### src/rtl/gpio_int_pkg.sv
// Shared types and constants for the GPIO interrupt acknowledge controller:
// acknowledge FSM states, register map and bus read latency.
package gpio_int_pkg;

    localparam logic [1:0] ST_IDLE  = 2'd0;
    localparam logic [1:0] ST_ACK   = 2'd1;
    localparam logic [1:0] ST_RECOV = 2'd2;

    typedef enum logic [1:0] {
        IDLE  = ST_IDLE,
        ACK   = ST_ACK,
        RECOV = ST_RECOV
    } ack_st_e;

    localparam logic [1:0] ADDR_CTRL   = 2'd0;
    localparam logic [1:0] ADDR_STATUS = 2'd1;
    localparam logic [1:0] ADDR_CODE   = 2'd2;
    localparam logic [1:0] ADDR_SPUR   = 2'd3;

    // Cycles from csn fall to the rd_valid strobe
    localparam int RD_LAT = 7;

    function automatic logic [7:0] sat_inc8(input logic [7:0] v);
        return (v == 8'hFF) ? v : v + 8'd1;
    endfunction

endpackage

### src/rtl/gpio_int_ack_ctrl_if.sv
// Software data bus (csn/wr/rd strobes) used to drain captured interrupt codes.
// The master drives strobes, address and write data; the slave returns data and strobes.
interface gpio_int_ack_ctrl_if #(
    parameter int DATA_W = 16
);
    logic              i_csn_50m;
    logic              i_wr_50m;
    logic              i_rd_50m;
    logic [1:0]        i_addr_50m;
    logic [DATA_W-1:0] i_datin_50m;
    logic [DATA_W-1:0] o_datout_50m;
    logic              wr_valid;
    logic              rd_valid;

    modport master (
        output i_csn_50m, i_wr_50m, i_rd_50m, i_addr_50m, i_datin_50m,
        input  o_datout_50m, wr_valid, rd_valid
    );

    modport slave (
        input  i_csn_50m, i_wr_50m, i_rd_50m, i_addr_50m, i_datin_50m,
        output o_datout_50m, wr_valid, rd_valid
    );
endinterface

### src/rtl/gpio_int_code_fifo.sv
// Small synchronous FIFO holding captured {valid, code} words; show-ahead head,
// flush overrides same-cycle push and pop, count never wraps.
module gpio_int_code_fifo #(
    parameter  int WIDTH = 4,
    parameter  int DEPTH = 8,
    localparam int AW    = $clog2(DEPTH),
    localparam int CW    = AW + 1
) (
    input  logic             clk,
    input  logic             rst_n,
    input  logic             push,
    input  logic             pop,
    input  logic             flush,
    input  logic [WIDTH-1:0] wr_data,
    output logic [WIDTH-1:0] rd_data,
    output logic [CW-1:0]    count,
    output logic             full,
    output logic             empty
);

    logic [WIDTH-1:0] mem [DEPTH];
    logic [AW-1:0]    wr_ptr_reg;
    logic [AW-1:0]    rd_ptr_reg;
    logic [CW-1:0]    count_reg;
    logic             push_ok;
    logic             pop_ok;

    assign full    = (count_reg == CW'(DEPTH));
    assign empty   = (count_reg == '0);
    assign push_ok = push & ~full & ~flush;
    assign pop_ok  = pop & ~empty & ~flush;
    assign count   = count_reg;
    assign rd_data = mem[rd_ptr_reg];

    always_ff @(posedge clk or negedge rst_n) begin
        if (!rst_n) begin
            wr_ptr_reg <= '0;
            rd_ptr_reg <= '0;
            count_reg  <= '0;
        end else if (flush) begin
            wr_ptr_reg <= '0;
            rd_ptr_reg <= '0;
            count_reg  <= '0;
        end else begin
            if (push_ok) wr_ptr_reg <= wr_ptr_reg + AW'(1);
            if (pop_ok)  rd_ptr_reg <= rd_ptr_reg + AW'(1);
            case ({push_ok, pop_ok})
                2'b10:   count_reg <= count_reg + CW'(1);
                2'b01:   count_reg <= count_reg - CW'(1);
                default: count_reg <= count_reg;
            endcase
        end
    end

    // Storage needs no reset: only entries between the pointers are ever read
    always_ff @(posedge clk) begin
        if (push_ok) mem[wr_ptr_reg] <= wr_data;
    end

endmodule

### src/rtl/gpio_int_ack_ctrl.sv
// Consumer of the GPIO interrupt controller: runs the INTA_N handshake, queues
// captured codes and exposes them to software over the csn/wr/rd data bus.
module gpio_int_ack_ctrl
    import gpio_int_pkg::*;
#(
    parameter int CODE_W   = 3,
    parameter int DATA_W   = 16,
    parameter int DEPTH    = 8,
    parameter int INTA_LEN = 2,
    parameter int GAP      = 2
) (
    input  logic              clk_50m,
    input  logic              rstn_50m,
    input  logic              INTR,
    input  logic [CODE_W-1:0] INT_CODE,
    output logic              INTA_N,
    gpio_int_ack_ctrl_if.slave bus,
    output logic              o_irq_cpu
);

    localparam int CNT_W = $clog2(DEPTH) + 1;
    localparam int LEN_W = (INTA_LEN > 1) ? $clog2(INTA_LEN) : 1;
    localparam int GAP_W = (GAP > 1) ? $clog2(GAP) : 1;

    // Bus front end
    logic                csn_prev_reg;
    logic                csn_fall;
    logic                wr_fire;
    logic                rd_start;
    logic                rd_pend;
    logic                rd_load;
    logic [1:0]          rd_addr_reg;
    logic [RD_LAT-2:0]   rd_sr_reg;
    logic                rd_valid_reg;
    logic [DATA_W-1:0]   datout_reg;
    logic [DATA_W-1:0]   rd_mux;

    // Registers
    logic                enable_reg;
    logic                sticky_reg;
    logic [7:0]          spur_cnt_reg;
    logic                flush;
    logic                spur_clr;
    logic                spur_hit;

    // Acknowledge FSM
    ack_st_e             state_reg;
    ack_st_e             state_next;
    logic [LEN_W-1:0]    len_cnt_reg;
    logic [GAP_W-1:0]    gap_cnt_reg;
    logic                inta_n_reg;
    logic                first_ack;

    // FIFO
    logic                fifo_push;
    logic                fifo_pop;
    logic [CODE_W:0]     fifo_rd_data;
    logic [CNT_W-1:0]    fifo_count;
    logic                fifo_full;
    logic                fifo_empty;

    logic                unused_datin;
    assign unused_datin = ^bus.i_datin_50m[DATA_W-1:2];

    assign csn_fall  = csn_prev_reg & ~bus.i_csn_50m;
    assign wr_fire   = csn_fall & bus.i_wr_50m;
    assign rd_pend   = |rd_sr_reg;
    assign rd_start  = csn_fall & bus.i_rd_50m & ~bus.i_wr_50m & ~rd_pend;
    // Last stage of the latency pipe: data is captured so it appears with rd_valid
    assign rd_load   = rd_sr_reg[RD_LAT-2];

    assign flush     = wr_fire & (bus.i_addr_50m == ADDR_CTRL) & bus.i_datin_50m[1];
    assign spur_clr  = wr_fire & (bus.i_addr_50m == ADDR_SPUR);

    assign first_ack = (state_reg == ACK) && (len_cnt_reg == '0);
    assign fifo_push = first_ack & INTR;
    assign spur_hit  = first_ack & ~INTR;
    assign fifo_pop  = rd_load & (rd_addr_reg == ADDR_CODE);

    gpio_int_code_fifo #(
        .WIDTH (CODE_W + 1),
        .DEPTH (DEPTH)
    ) u_fifo (
        .clk     (clk_50m),
        .rst_n   (rstn_50m),
        .push    (fifo_push),
        .pop     (fifo_pop),
        .flush   (flush),
        .wr_data ({1'b1, INT_CODE}),
        .rd_data (fifo_rd_data),
        .count   (fifo_count),
        .full    (fifo_full),
        .empty   (fifo_empty)
    );

    always_comb begin
        rd_mux = '0;
        case (rd_addr_reg)
            ADDR_CTRL: rd_mux[0] = enable_reg;
            ADDR_STATUS: begin
                rd_mux[0]         = fifo_empty;
                rd_mux[1]         = fifo_full;
                rd_mux[2]         = sticky_reg;
                rd_mux[CNT_W+3:4] = fifo_count;
            end
            ADDR_CODE: begin
                if (!fifo_empty) rd_mux[CODE_W:0] = fifo_rd_data;
            end
            default: rd_mux[7:0] = spur_cnt_reg;
        endcase
    end

    always_ff @(posedge clk_50m or negedge rstn_50m) begin
        if (!rstn_50m) begin
            csn_prev_reg <= 1'b1;
            rd_addr_reg  <= '0;
            rd_sr_reg    <= '0;
            rd_valid_reg <= 1'b0;
            datout_reg   <= '0;
        end else begin
            csn_prev_reg <= bus.i_csn_50m;
            if (rd_start) rd_addr_reg <= bus.i_addr_50m;
            rd_sr_reg    <= {rd_sr_reg[RD_LAT-3:0], rd_start};
            rd_valid_reg <= rd_load;
            if (rd_load) datout_reg <= rd_mux;
        end
    end

    always_ff @(posedge clk_50m or negedge rstn_50m) begin
        if (!rstn_50m) begin
            enable_reg   <= 1'b0;
            sticky_reg   <= 1'b0;
            spur_cnt_reg <= '0;
        end else begin
            if (wr_fire && bus.i_addr_50m == ADDR_CTRL) enable_reg <= bus.i_datin_50m[0];
            // A software clear wins over a spurious event in the same cycle
            if (spur_clr) begin
                sticky_reg   <= 1'b0;
                spur_cnt_reg <= '0;
            end else if (spur_hit) begin
                sticky_reg   <= 1'b1;
                spur_cnt_reg <= sat_inc8(spur_cnt_reg);
            end
        end
    end

    // Disable only gates the IDLE exit; an ongoing handshake always completes
    always_comb begin
        state_next = state_reg;
        case (state_reg)
            IDLE:    if (enable_reg && INTR && !fifo_full) state_next = ACK;
            ACK:     if (len_cnt_reg == LEN_W'(INTA_LEN - 1)) state_next = RECOV;
            RECOV:   if (gap_cnt_reg == GAP_W'(GAP - 1)) state_next = IDLE;
            default: state_next = IDLE;
        endcase
    end

    always_ff @(posedge clk_50m or negedge rstn_50m) begin
        if (!rstn_50m) begin
            state_reg   <= IDLE;
            len_cnt_reg <= '0;
            gap_cnt_reg <= '0;
            inta_n_reg  <= 1'b1;
        end else begin
            state_reg   <= state_next;
            len_cnt_reg <= (state_reg == ACK && state_next == ACK) ? len_cnt_reg + LEN_W'(1) : '0;
            gap_cnt_reg <= (state_reg == RECOV && state_next == RECOV) ? gap_cnt_reg + GAP_W'(1) : '0;
            inta_n_reg  <= (state_next != ACK);
        end
    end

    assign INTA_N           = inta_n_reg;
    assign o_irq_cpu        = enable_reg & ~fifo_empty;
    assign bus.wr_valid     = wr_fire;
    assign bus.rd_valid     = rd_valid_reg;
    assign bus.o_datout_50m = datout_reg;

endmodule

### src/flat_wrapper.sv
// flat-port wrapper written by rule: the top's interface ports become plain ports
module gpio_int_ack_ctrl_flat import gpio_int_pkg::*;
#(
    parameter int CODE_W   = 3,
    parameter int DATA_W   = 16,
    parameter int DEPTH    = 8,
    parameter int INTA_LEN = 2,
    parameter int GAP      = 2
)
  (clk_50m, rstn_50m, INTR, INT_CODE, INTA_N, o_irq_cpu, bus_i_csn_50m, bus_i_wr_50m, bus_i_rd_50m, bus_i_addr_50m, bus_i_datin_50m, bus_o_datout_50m, bus_wr_valid, bus_rd_valid);
  gpio_int_ack_ctrl_if #(.DATA_W(DATA_W)) bus_i ();
  input  logic clk_50m;
  input  logic rstn_50m;
  input  logic INTR;
  input  logic [CODE_W-1:0] INT_CODE;
  output logic INTA_N;
  output logic o_irq_cpu;
  input wire logic [$bits(bus_i.i_csn_50m)-1:0] bus_i_csn_50m;
  input wire logic [$bits(bus_i.i_wr_50m)-1:0] bus_i_wr_50m;
  input wire logic [$bits(bus_i.i_rd_50m)-1:0] bus_i_rd_50m;
  input wire logic [$bits(bus_i.i_addr_50m)-1:0] bus_i_addr_50m;
  input wire logic [$bits(bus_i.i_datin_50m)-1:0] bus_i_datin_50m;
  output wire logic [$bits(bus_i.o_datout_50m)-1:0] bus_o_datout_50m;
  output wire logic [$bits(bus_i.wr_valid)-1:0] bus_wr_valid;
  output wire logic [$bits(bus_i.rd_valid)-1:0] bus_rd_valid;
  assign bus_i.i_csn_50m = bus_i_csn_50m;
  assign bus_i.i_wr_50m = bus_i_wr_50m;
  assign bus_i.i_rd_50m = bus_i_rd_50m;
  assign bus_i.i_addr_50m = bus_i_addr_50m;
  assign bus_i.i_datin_50m = bus_i_datin_50m;
  assign bus_o_datout_50m = bus_i.o_datout_50m;
  assign bus_wr_valid = bus_i.wr_valid;
  assign bus_rd_valid = bus_i.rd_valid;
  gpio_int_ack_ctrl #(.CODE_W(CODE_W), .DATA_W(DATA_W), .DEPTH(DEPTH), .INTA_LEN(INTA_LEN), .GAP(GAP)) u_core (.clk_50m(clk_50m), .rstn_50m(rstn_50m), .INTR(INTR), .INT_CODE(INT_CODE), .INTA_N(INTA_N), .bus(bus_i), .o_irq_cpu(o_irq_cpu));
endmodule
### config.mk
export PLATFORM = asap7
export DESIGN_NAME = gpio_int_ack_ctrl_flat
export DESIGN_NICKNAME = d
export VERILOG_FILES = /design/src/rtl/gpio_int_pkg.sv /design/src/rtl/gpio_int_ack_ctrl_if.sv /design/src/rtl/gpio_int_code_fifo.sv /design/src/rtl/gpio_int_ack_ctrl.sv /design/src/flat_wrapper.sv
export SDC_FILE = /design/constraint.sdc
export NUM_CORES = 1
export LEC_CHECK = 0
export ABC_AREA = 0
export BUFFER_PORTS_ARGS = -buffer_cell BUFx2_ASAP7_75t_R
export CAP_MARGIN = 25
export CORE_MARGIN = 1
export CORE_UTILIZATION = 29
export CORNER = TC
export DETAILED_ROUTE_END_ITERATION = 10
export SLEW_MARGIN = 20
export SYNTH_ARGS = -nofsm -noshare
export SYNTH_HDL_FRONTEND = slang
export SYNTH_SLANG_ARGS = --single-unit
### constraint.sdc
# times in ps, capacitances in fF
create_clock -name clk_50m -period 620 [get_ports clk_50m]
set_input_delay 31 -clock clk_50m [delete_from_list [all_inputs] [get_ports clk_50m]]
set_output_delay 31 -clock clk_50m [all_outputs]
set_load 5 [all_outputs]
==> results of run 1 <==
## layout make-up
class / instances / share of cell area [%]
flip-flops and latches: 67 / 40.4
tie cells: 51 / 3.87
well taps: 96 / 4.86
inverters: 38 / 2.96
clock buffers: 15 / 3.21
repair buffers: 31 / 3.92
multi-input cells: 225 / 40.8
## worst max-delay path: stages (launching register included)
cell,delay [ps]
DFFASRHQNx1,97
AND4x2,43
OR4x1,68
AOI21x1,45
NAND2x1,20
FAx1,33
AOI211x1,25
OR3x1,37
AOI21x1,12
## cell families after synthesis
kind of cell / after synthesis / synth area share [%]
flip-flops: 67 / 45.7
AO/OA/AOI/OAI: 72 / 15.3
other: 2 / 0.172
XOR/XNOR: 6 / 1.92
buffers and inverters: 66 / 7.98
adder cells (fa/ha/maj): 1 / 0.401
AND/OR/NAND/NOR: 146 / 28.5
## routing by layer
layer / wire length [um] / share of wire, % / track usage, %
M2: 354 / 41 / 10.6
M5: 34 / 3.9 / 2.11
M7: 0 / 0 / 0
M6: 0 / 0 / 0
M3: 426 / 49 / 9.47
M4: 52 / 6.0 / 1.27
## power breakdown
group	switching (mW)	internal (mW)	total, mW
Clock	0.0425	0.0547	0.0972
Combinational	0.0920	0.0982	0.190
Sequential	0.0583	0.187	0.246
Total	0.193	0.340	0.533
## path summary, 6_finish.rpt
| check | depth (start not counted) | to | start | slack [ps] |
|---|---|---|---|---|
| worst max register to register | 8 | u_core.u_fifo.count[2] | u_core.u_fifo.count[0] | 219 |
| min in group clk_50m | 2 | u_core.u_fifo.mem[4][0] | INT_CODE[0] | 5 |
| max in group asynchronous | 1 | u_core.INTA_N | rstn_50m | 540 |
| worst min register to register | 1 | u_core.rd_sr_reg[5] | u_core.rd_sr_reg[4] | 51 |
| worst max-delay path | 8 | u_core.u_fifo.count[2] | u_core.u_fifo.count[0] | 219 |
| worst min-delay path | 1 | u_core.rd_sr_reg[1] | rstn_50m | -2 |
## placed cells by master (no fill, tap or decap), types with 4 or more instances in the layout
cell type    netlist  layout
BUFx2             22      33
BUFx4              0       9
OAI21x1           10      10
AO33x2             6       6
AND4x1             4       4
NAND2x1           50      50
INVx1             35      35
TIELOx1            1       8
AND2x2            14      14
TIEHIx1            1      43
OR3x1             12      12
OR2x2              6       6
AND5x2             5       5
DFFHQNx1          24      24
OA21x2            19      19
OR4x1              9       9
OR5x1              6       6
NOR2x1            24      24
AOI21x1            7       7
AND3x1            10      10
AO21x1            21      21
DFFASRHQNx1       43      43
## repair_timing
item,4_1_cts,5_1_grt
hold buffers,6,1
setup endpoints to repair,0,0
setup buffers,0,0
endpoints found under the hold margin,5,1
==> impl_metrics.py, run 1 <==
metrics = {
    "outcome": {
        "status": "complete, but fails checks",
        "violations": "negative hold slack",
    },
    "clock_network": {
        "insertion_delay_ps": 62,
        "path_clk_slew_ps": 20,
        "cts_resized": 0,
        "cts_root_buf": "BUFx4",
        "cts_tree": "done",
        "h-tree-depth": 3,
        "cts_buffers": 9,
        "cts_sinks": 67,
        "clockBufferDepth": 2,
    },
    "setup_path": {
        "path_class": "flop to flop",
        "critical_path.max_fanout": 9,
        "required_ps": 661,
        "crit_arrival_ps": 443,
        "setup.worst_path.start_class": "flop",
        "worst_setup_path_end_kind": "flop",
    },
    "layout": {
        "nFillCells": 792,
        "seqCellArea_um2": 23.3,
        "n_antenna_cell": 0,
        "final_cells": 523,
        "largest_reg_flops": 24,
        "finalCoreUtilization_pct": 33.8,
        "design_area_um2": 57.6,
        "layout.nets": 451,
        "multi_input_area_um2": 23.5,
        "drive_above_1_share_pct": 26.0,
        "area_delta_synth_final_pct": 13.1,
    },
    "sta": {
        "finalHoldViolCount": 3,
        "worst_slew_pin_slew_ps": 195,
        "relSlewSlack_pct": 39.1,
        "fmax_ghz": 2.49,
        "slew_viol_final": 0,
        "finalWorstPathRequiredPeriod_ps": 401,
        "period_share_pct": 64.7,
        "setup_tns_ps": 0,
        "finalClockSkew_ps": 4.37,
        "worst_slack_ps": 219,
        "hold_slack_ps": -2.24,
        "setup_viol_count_final": 0,
        "rsz0062_at_grt": "false",
    },
    "grt": {
        "grt_first_pass_wirelength_um": 1430,
        "grt_max_degree": 44,
        "grt-ovfl-total": 0,
        "grtUsageTotal_pct": 4.80,
        "grt_pass1_vias": 3047,
    },
    "placed_design": {
        "routabilityCongestion": 0.531,
        "portBuffers": 24,
        "preCtsSetupSlack_ps": 217,
        "placed_area_um2": 55.3,
        "hpwlAfterDp_um": 650,
        "dp_cells": 501,
    },
    "synthesis": {
        "synth_common_cells": "NAND2x1 (50), DFFASRHQNx1 (43), INVx1 (35), DFFHQNx1 (24), NOR2x1 (24)",
        "synthFlopType": "DFFASRHQNx1",
        "netlist_area_um2": 51.0,
        "synth_top_area_share_pct": 32.0,
        "netlist_instances": 360,
        "ys_types": 37,
        "ys_seq_elements": 67,
        "yosys.area.top_type": "DFFASRHQNx1",
        "synth.area.top_cells": "DFFASRHQNx1 (32%), DFFHQNx1 (14%), NAND2x1 (8.6%)",
        "synth_most_common_cell": "NAND2x1",
        "yosysWarnings": 1,
        "async_flop_share_pct": 64.2,
        "seq_area_frac_synth_pct": 45.7,
        "syn_area_per_cell_um2": 0.142,
    },
    "route": {
        "routed_wl_um": 868,
        "drtAntennaViolNets": 0,
        "firstDrtPassIters": 3,
        "wl_per_cell_um": 1.66,
        "vias_per_cell": 6.10,
        "drcViolationCount": 0,
        "vias": 3189,
        "drt_iter0_drc": 60,
    },
    "pwr": {
        "p_total_mw": 0.533,
        "powerDensity_nw_per_um2": 9250,
        "p_leak_nw": 38.0,
        "ir_drop_uv": 1580,
    },
    "die": {
        "dieWidth_um": 15.3,
        "core_area_um2": 171,
        "dieArea_um2": 233,
        "dieHeight_um": 15.3,
        "num_io_pins": 47,
        "start_util_pct": 29.8,
        "rows": 48,
    },
    "worst_hold_path": {
        "hold_class": "input pin to async pin",
    },
    "run": {
        "maxCapViolCount": 0,
    },
}
(Power assumes the default switching activity.)
==> run 2, diff against run 1 <==
==> constraint.sdc (replaced) <==
# times in ps, capacitances in fF
create_clock -name clk_50m -period 380 [get_ports clk_50m]
set_input_delay 19 -clock clk_50m [delete_from_list [all_inputs] [get_ports clk_50m]]
set_output_delay 19 -clock clk_50m [all_outputs]
set_load 5 [all_outputs]
==> impl_metrics.py, run 2 (same netlist as run 1, synthesis figures left out) <==
metrics = {
    "run": {
        "maxCapViolCount": 0,
    },
    "layout": {
        "layout.nets": 469,
        "layout_commonest_cell": "NAND2x1",
        "drive_above_1_share_pct": 29.1,
        "finalCoreUtilization_pct": 34.6,
        "final_cells": 542,
        "largest_reg_flops": 24,
        "design_area_um2": 59.1,
        "layout_common_cells": "NAND2x1 (50), DFFASRHQNx1 (43), TIEHIx1 (43), BUFx2 (38), INVx1 (35)",
        "nFillCells": 798,
        "n_antenna_cell": 0,
        "area_delta_synth_final_pct": 16.1,
    },
    "placed_design": {
        "routabilityCongestion": 0.538,
        "preCtsSetupSlack_ps": 35.3,
        "dp_cells": 512,
        "portBuffers": 24,
        "hpwlAfterDp_um": 675,
        "placed_area_um2": 56.2,
    },
    "setup_path": {
        "crit_top_cell": "AOI21x1",
        "cpPeakStageDelay_ps": 72,
        "setup.worst_path.start_class": "flop",
        "critical_path.max_fanout": 10,
        "worst_setup_path_end_kind": "flop",
        "worst_path_max_delay_cell": "DFFASRHQNx1",
        "path_cells": "BUFx3 -> NAND3x2 -> OA21x2 -> AOI21x1 -> NAND2x1 -> FAx1 -> AND4x1 -> OR3x1 -> AOI21x1",
        "required_ps": 425,
        "path_class": "flop to flop",
        "r2r_cells": 9,
        "crit_arrival_ps": 389,
    },
    "route": {
        "firstDrtPassIters": 2,
        "wl_m3_um": 440,
        "wl_per_cell_um": 1.65,
        "vias_per_cell": 6.12,
        "m4_length_um": 53,
        "drt-m2-wl_um": 365,
        "drt_iter0_drc": 51,
        "drcViolationCount": 0,
        "vias": 3317,
        "drtAntennaViolNets": 0,
        "routed_wl_um": 893,
    },
    "sta": {
        "setup_tns_ps": 0,
        "fmax_ghz": 2.91,
        "slew_viol_final": 0,
        "finalHoldViolCount": 0,
        "worst_slack_ps": 35.8,
        "finalClockSkew_ps": 4.77,
        "finalWorstPathRequiredPeriod_ps": 344,
        "setup_viol_count_final": 0,
        "relSlewSlack_pct": 39.2,
        "period_share_pct": 90.6,
        "rsz0062_at_grt": "false",
        "worst_slew_pin_slew_ps": 194,
    },
    "clock_network": {
        "postCtsSetupRepairBufs": 0,
        "cts_root_buf": "BUFx4",
        "cts_buffers": 9,
        "clockBufferDepth": 2,
        "insertion_delay_ps": 63,
        "h-tree-depth": 3,
        "cts_sinks": 67,
        "cts_tree": "done",
        "path_clk_slew_ps": 24,
    },
    "grt": {
        "grt-ovfl-total": 0,
        "grtUsageTotal_pct": 4.92,
        "grt_max_degree": 44,
        "grt_pass1_vias": 3107,
        "grt_first_pass_wirelength_um": 1480,
    },
    "worst_hold_path": {
        "hold_class": "input pin to async pin",
    },
    "pwr": {
        "ir_drop_uv": 2520,
        "powerDensity_nw_per_um2": 15000,
        "p_leak_nw": 40.2,
    },
    "die": {
        "num_io_pins": 47,
        "rows": 48,
        "start_util_pct": 29.8,
        "dieHeight_um": 15.3,
        "core_area_um2": 171,
        "dieWidth_um": 15.3,
        "dieArea_um2": 233,
    },
    "outcome": {
        "status": "finished, final reports clean",
    },
}
==> run 2: power breakdown <==
| group | switching, mW | total [mW] | internal (mW) |
|---|---|---|---|
| Combinational | 0.172 | 0.344 | 0.172 |
| Sequential | 0.0781 | 0.383 | 0.305 |
| Clock | 0.0790 | 0.157 | 0.0785 |
| Total | 0.329 | 0.885 | 0.556 |
==> run 2: metal layers <==
layer	track usage (%)	share of wire, %	up-vias
M4	1.24	5.9	32
M1	-	-	1314
M6	0	0	0
M5	2.06	3.8	0
M3	9.67	49	141
M2	11.1	41	1830
M7	0	0	-
==> run 2: final timing paths <==
| kind | from | endpoint | slack (ps) |
|---|---|---|---|
| setup reg to reg | u_core.u_fifo.count[2] | u_core.u_fifo.count[2] | 36 |
| max in group asynchronous | rstn_50m | u_core.INTA_N | 294 |
| hold / removal | rstn_50m | u_core.rd_sr_reg[0] | 2 |
| min in group clk_50m | bus_i_datin_50m[0] | u_core.enable_reg | 4 |
| hold reg to reg | u_core.rd_sr_reg[3] | u_core.rd_sr_reg[4] | 50 |
| setup / recovery | u_core.u_fifo.count[2] | u_core.u_fifo.count[2] | 36 |
==> run 2: layout make-up <==
class | count | area (um^2) | share of cell area (%)
sequential | 67 | 23.3 | 39.4
clock buffer | 12 | 1.50 | 2.54
tap | 96 | 2.80 | 4.73
inverter | 38 | 1.71 | 2.88
multi-input combinational | 225 | 23.5 | 39.7
clock inverter | 4 | 0.365 | 0.616
timing repair buffer | 49 | 3.73 | 6.31
tie | 51 | 2.23 | 3.77
==> run 2: what timing repair did <==
item | in CTS | in global routing
resized for setup | 0 | 0
endpoints found under the hold margin | 70 | 0
hold buffers | 14 | 0
==> run 2: worst max-delay path, delay by kind of cell, from the launching register on <==
family / cells / cell delay (ps)
buffers and inverters: 1 / 33
adders and majority gates: 1 / 27
AOI/OAI and AO/OA: 3 / 87
and+or+nand+nor: 4 / 106
DFF: 1 / 72
==> run 2: metrics by stage <==
stage          hold WS [ps]  power (mW)
2_1_floorplan         -7.67       0.688
3_3_place_gp           28.3       0.729
3_5_place_dp           28.5       0.733
4_1_cts                2.39       0.890
5_1_grt                1.16       0.918
6_report               2.36       0.885
==> run 3, diff against run 2 <==
==> constraint.sdc (replaced) <==
# times in ps, capacitances in fF
create_clock -name clk_50m -period 320 [get_ports clk_50m]
set_input_delay 16 -clock clk_50m [delete_from_list [all_inputs] [get_ports clk_50m]]
set_output_delay 16 -clock clk_50m [all_outputs]
set_load 5 [all_outputs]
==> impl_metrics.py, run 3 (same netlist as run 1, synthesis figures left out) <==
metrics = {
    "outcome": {
        "status": "finished, final reports clean",
    },
    "route": {
        "wl_per_cell_um": 1.66,
        "firstDrtPassIters": 3,
        "vias": 3348,
        "drt_iter0_drc": 78,
        "drtAntennaViolNets": 0,
        "routed_wl_um": 918,
        "drcViolationCount": 0,
        "vias_per_cell": 6.05,
    },
    "grt": {
        "grtUsageTotal_pct": 5.13,
        "grt_first_pass_wirelength_um": 1500,
        "grt-ovfl-total": 0,
        "grt_max_degree": 44,
        "grt_pass1_vias": 3130,
    },
    "die": {
        "dieHeight_um": 15.3,
        "dieArea_um2": 233,
        "start_util_pct": 29.8,
        "dieWidth_um": 15.3,
        "num_io_pins": 47,
        "rows": 48,
        "core_area_um2": 171,
    },
    "placed_design": {
        "routabilityCongestion": 0.524,
        "portBuffers": 24,
        "placed_area_um2": 56.6,
        "hpwlAfterDp_um": 685,
        "preCtsSetupSlack_ps": 21.3,
        "dp_cells": 516,
    },
    "setup_path": {
        "path_class": "flop to flop",
        "path_cells": "BUFx3 -> NAND3x2 -> OA21x2 -> AOI21x1 -> NAND2x1 -> FAx1 -> AND4x1 -> OR3x1 -> AOI21x1",
        "worst_setup_path_end_kind": "flop",
        "r2r_slack_ps": 24,
        "setup.worst_path.start_class": "flop",
        "worst_path_max_delay_cell": "DFFASRHQNx1",
        "r2r_cells": 9,
        "cpPeakStageDelay_ps": 63,
        "critical_path.max_fanout": 6,
        "crit_top_cell": "AOI21x1",
        "path_buf_inv": 1,
        "reg2reg_from": "u_core.u_fifo.count[0]",
        "cp_top_family": "simple AND/OR/NAND/NOR gates",
        "reg2reg_to": "u_core.u_fifo.count[2]",
        "crit_arrival_ps": 345,
        "required_ps": 369,
    },
    "pwr": {
        "ir_drop_uv": 2900,
        "clkPwrFrac_pct": 18.1,
        "p_sw_mw": 0.395,
        "combPwrFrac_pct": 40.0,
        "power_frac_seq_pct": 41.9,
        "p_total_mw": 1.06,
        "p_sw_share_pct": 37.1,
        "powerDensity_nw_per_um2": 17700,
        "p_leak_nw": 41.3,
        "p_int_mw": 0.668,
    },
    "sta": {
        "period_share_pct": 92.6,
        "setup_viol_count_final": 0,
        "hold_slack_ps": 3.83,
        "slew_viol_final": 0,
        "fmax_ghz": 3.37,
        "finalClockSkew_ps": 4.04,
        "setup_tns_ps": 0,
        "rsz0062_at_grt": "false",
        "finalHoldViolCount": 0,
        "relSlewSlack_pct": 35.4,
        "finalWorstPathRequiredPeriod_ps": 296,
        "worst_slack_ps": 23.6,
        "worst_slew_pin_slew_ps": 207,
    },
    "clock_network": {
        "cts_buffers": 9,
        "h-tree-depth": 3,
        "clockBufferDepth": 2,
        "cts_tree": "done",
        "insertion_delay_ps": 64,
        "path_clk_slew_ps": 23,
        "cts_sinks": 67,
        "cts_root_buf": "BUFx4",
    },
    "layout": {
        "layout_common_cells": "NAND2x1 (50), BUFx2 (45), DFFASRHQNx1 (43), TIEHIx1 (43), INVx1 (35)",
        "design_area_um2": 60.0,
        "finalCoreUtilization_pct": 35.1,
        "drive_above_1_share_pct": 30.9,
        "layout.nets": 480,
        "n_antenna_cell": 0,
        "largest_reg_flops": 24,
        "nFillCells": 809,
        "area_delta_synth_final_pct": 17.8,
        "final_cells": 553,
        "layout_commonest_cell": "NAND2x1",
    },
    "worst_hold_path": {
        "hold_class": "input pin to flop",
        "hp-start": "INT_CODE[2]",
        "whs_path_depth": 3,
        "min_to": "u_core.u_fifo.mem[4][2]",
    },
    "run": {
        "maxCapViolCount": 0,
    },
}
[run 3: changes by cell type in the layout (fill, tap and decap cells not counted)]
cell / change
INVx4: -3
BUFx2: +7
BUFx3: +4
INVx5: +1
INVx3: +2
BUFx8: -1
BUFx10: +1
[run 3: repair_timing]
item                                   in CTS  in global routing
setup buffers                               0                  0
endpoints found under the hold margin      72                  7
resized for setup                           0                  0
hold buffers                               19                  2
[run 3: power groups by stage]
| stage | Sequential [mW] | Clock, mW | Combinational (mW) |
|---|---|---|---|
| final | 0.446 | 0.192 | 0.425 |
| after global routing | 0.453 | 0.204 | 0.447 |
| after CTS | 0.447 | 0.196 | 0.426 |
| after detailed placement | 0.455 | 0 | 0.420 |
| after global placement | 0.454 | 0 | 0.416 |
| after floorplan | 0.441 | 0 | 0.376 |
[run 3: worst max-delay path by stage]
| stage | start | to | slack, ps | cells past startpoint |
|---|---|---|---|---|
| 4_1_cts | u_core.u_fifo.count[0] | u_core.u_fifo.count[2] | 23 | 9 |
| 2_1_floorplan | u_core.u_fifo.count[1] | u_core.u_fifo.count[2] | -35 | 9 |
| 3_3_place_gp | u_core.u_fifo.count[0] | u_core.u_fifo.count[2] | 26 | 9 |
| 5_1_grt | u_core.u_fifo.count[0] | u_core.u_fifo.count[2] | 15 | 9 |
| 3_5_place_dp | u_core.u_fifo.count[0] | u_core.u_fifo.count[2] | 21 | 9 |
| 6_report | u_core.u_fifo.count[0] | u_core.u_fifo.count[2] | 24 | 9 |
[run 3: routing by layer]
layer  up-vias  global-route usage, %  wire length, um
M5           0                   2.61               40
M1        1335                      -                -
M2        1832                   10.9              353
M6           0                      0                0
M3         149                   10.3              454
M4          32                   1.29               68
M7           -                      0                0
[run 3: area by class of cell]
class	instances	area, um^2	area share [%]
tie	51	2.23	3.72
sequential	67	23.3	38.8
inverter	38	1.71	2.84
tap	96	2.80	4.66
clock inverter	4	0.350	0.583
multi-input combinational	225	23.5	39.2
clock buffer	12	1.53	2.55
timing repair buffer	60	4.59	7.65
[run 3: worst reg2reg max path, delay by kind of cell (launching register included)]
family | cells | stage delay (ps)
flops | 1 | 63
compound gates | 3 | 54
buf+inv | 1 | 32
simple gates | 4 | 105
fa+ha+maj | 1 | 27
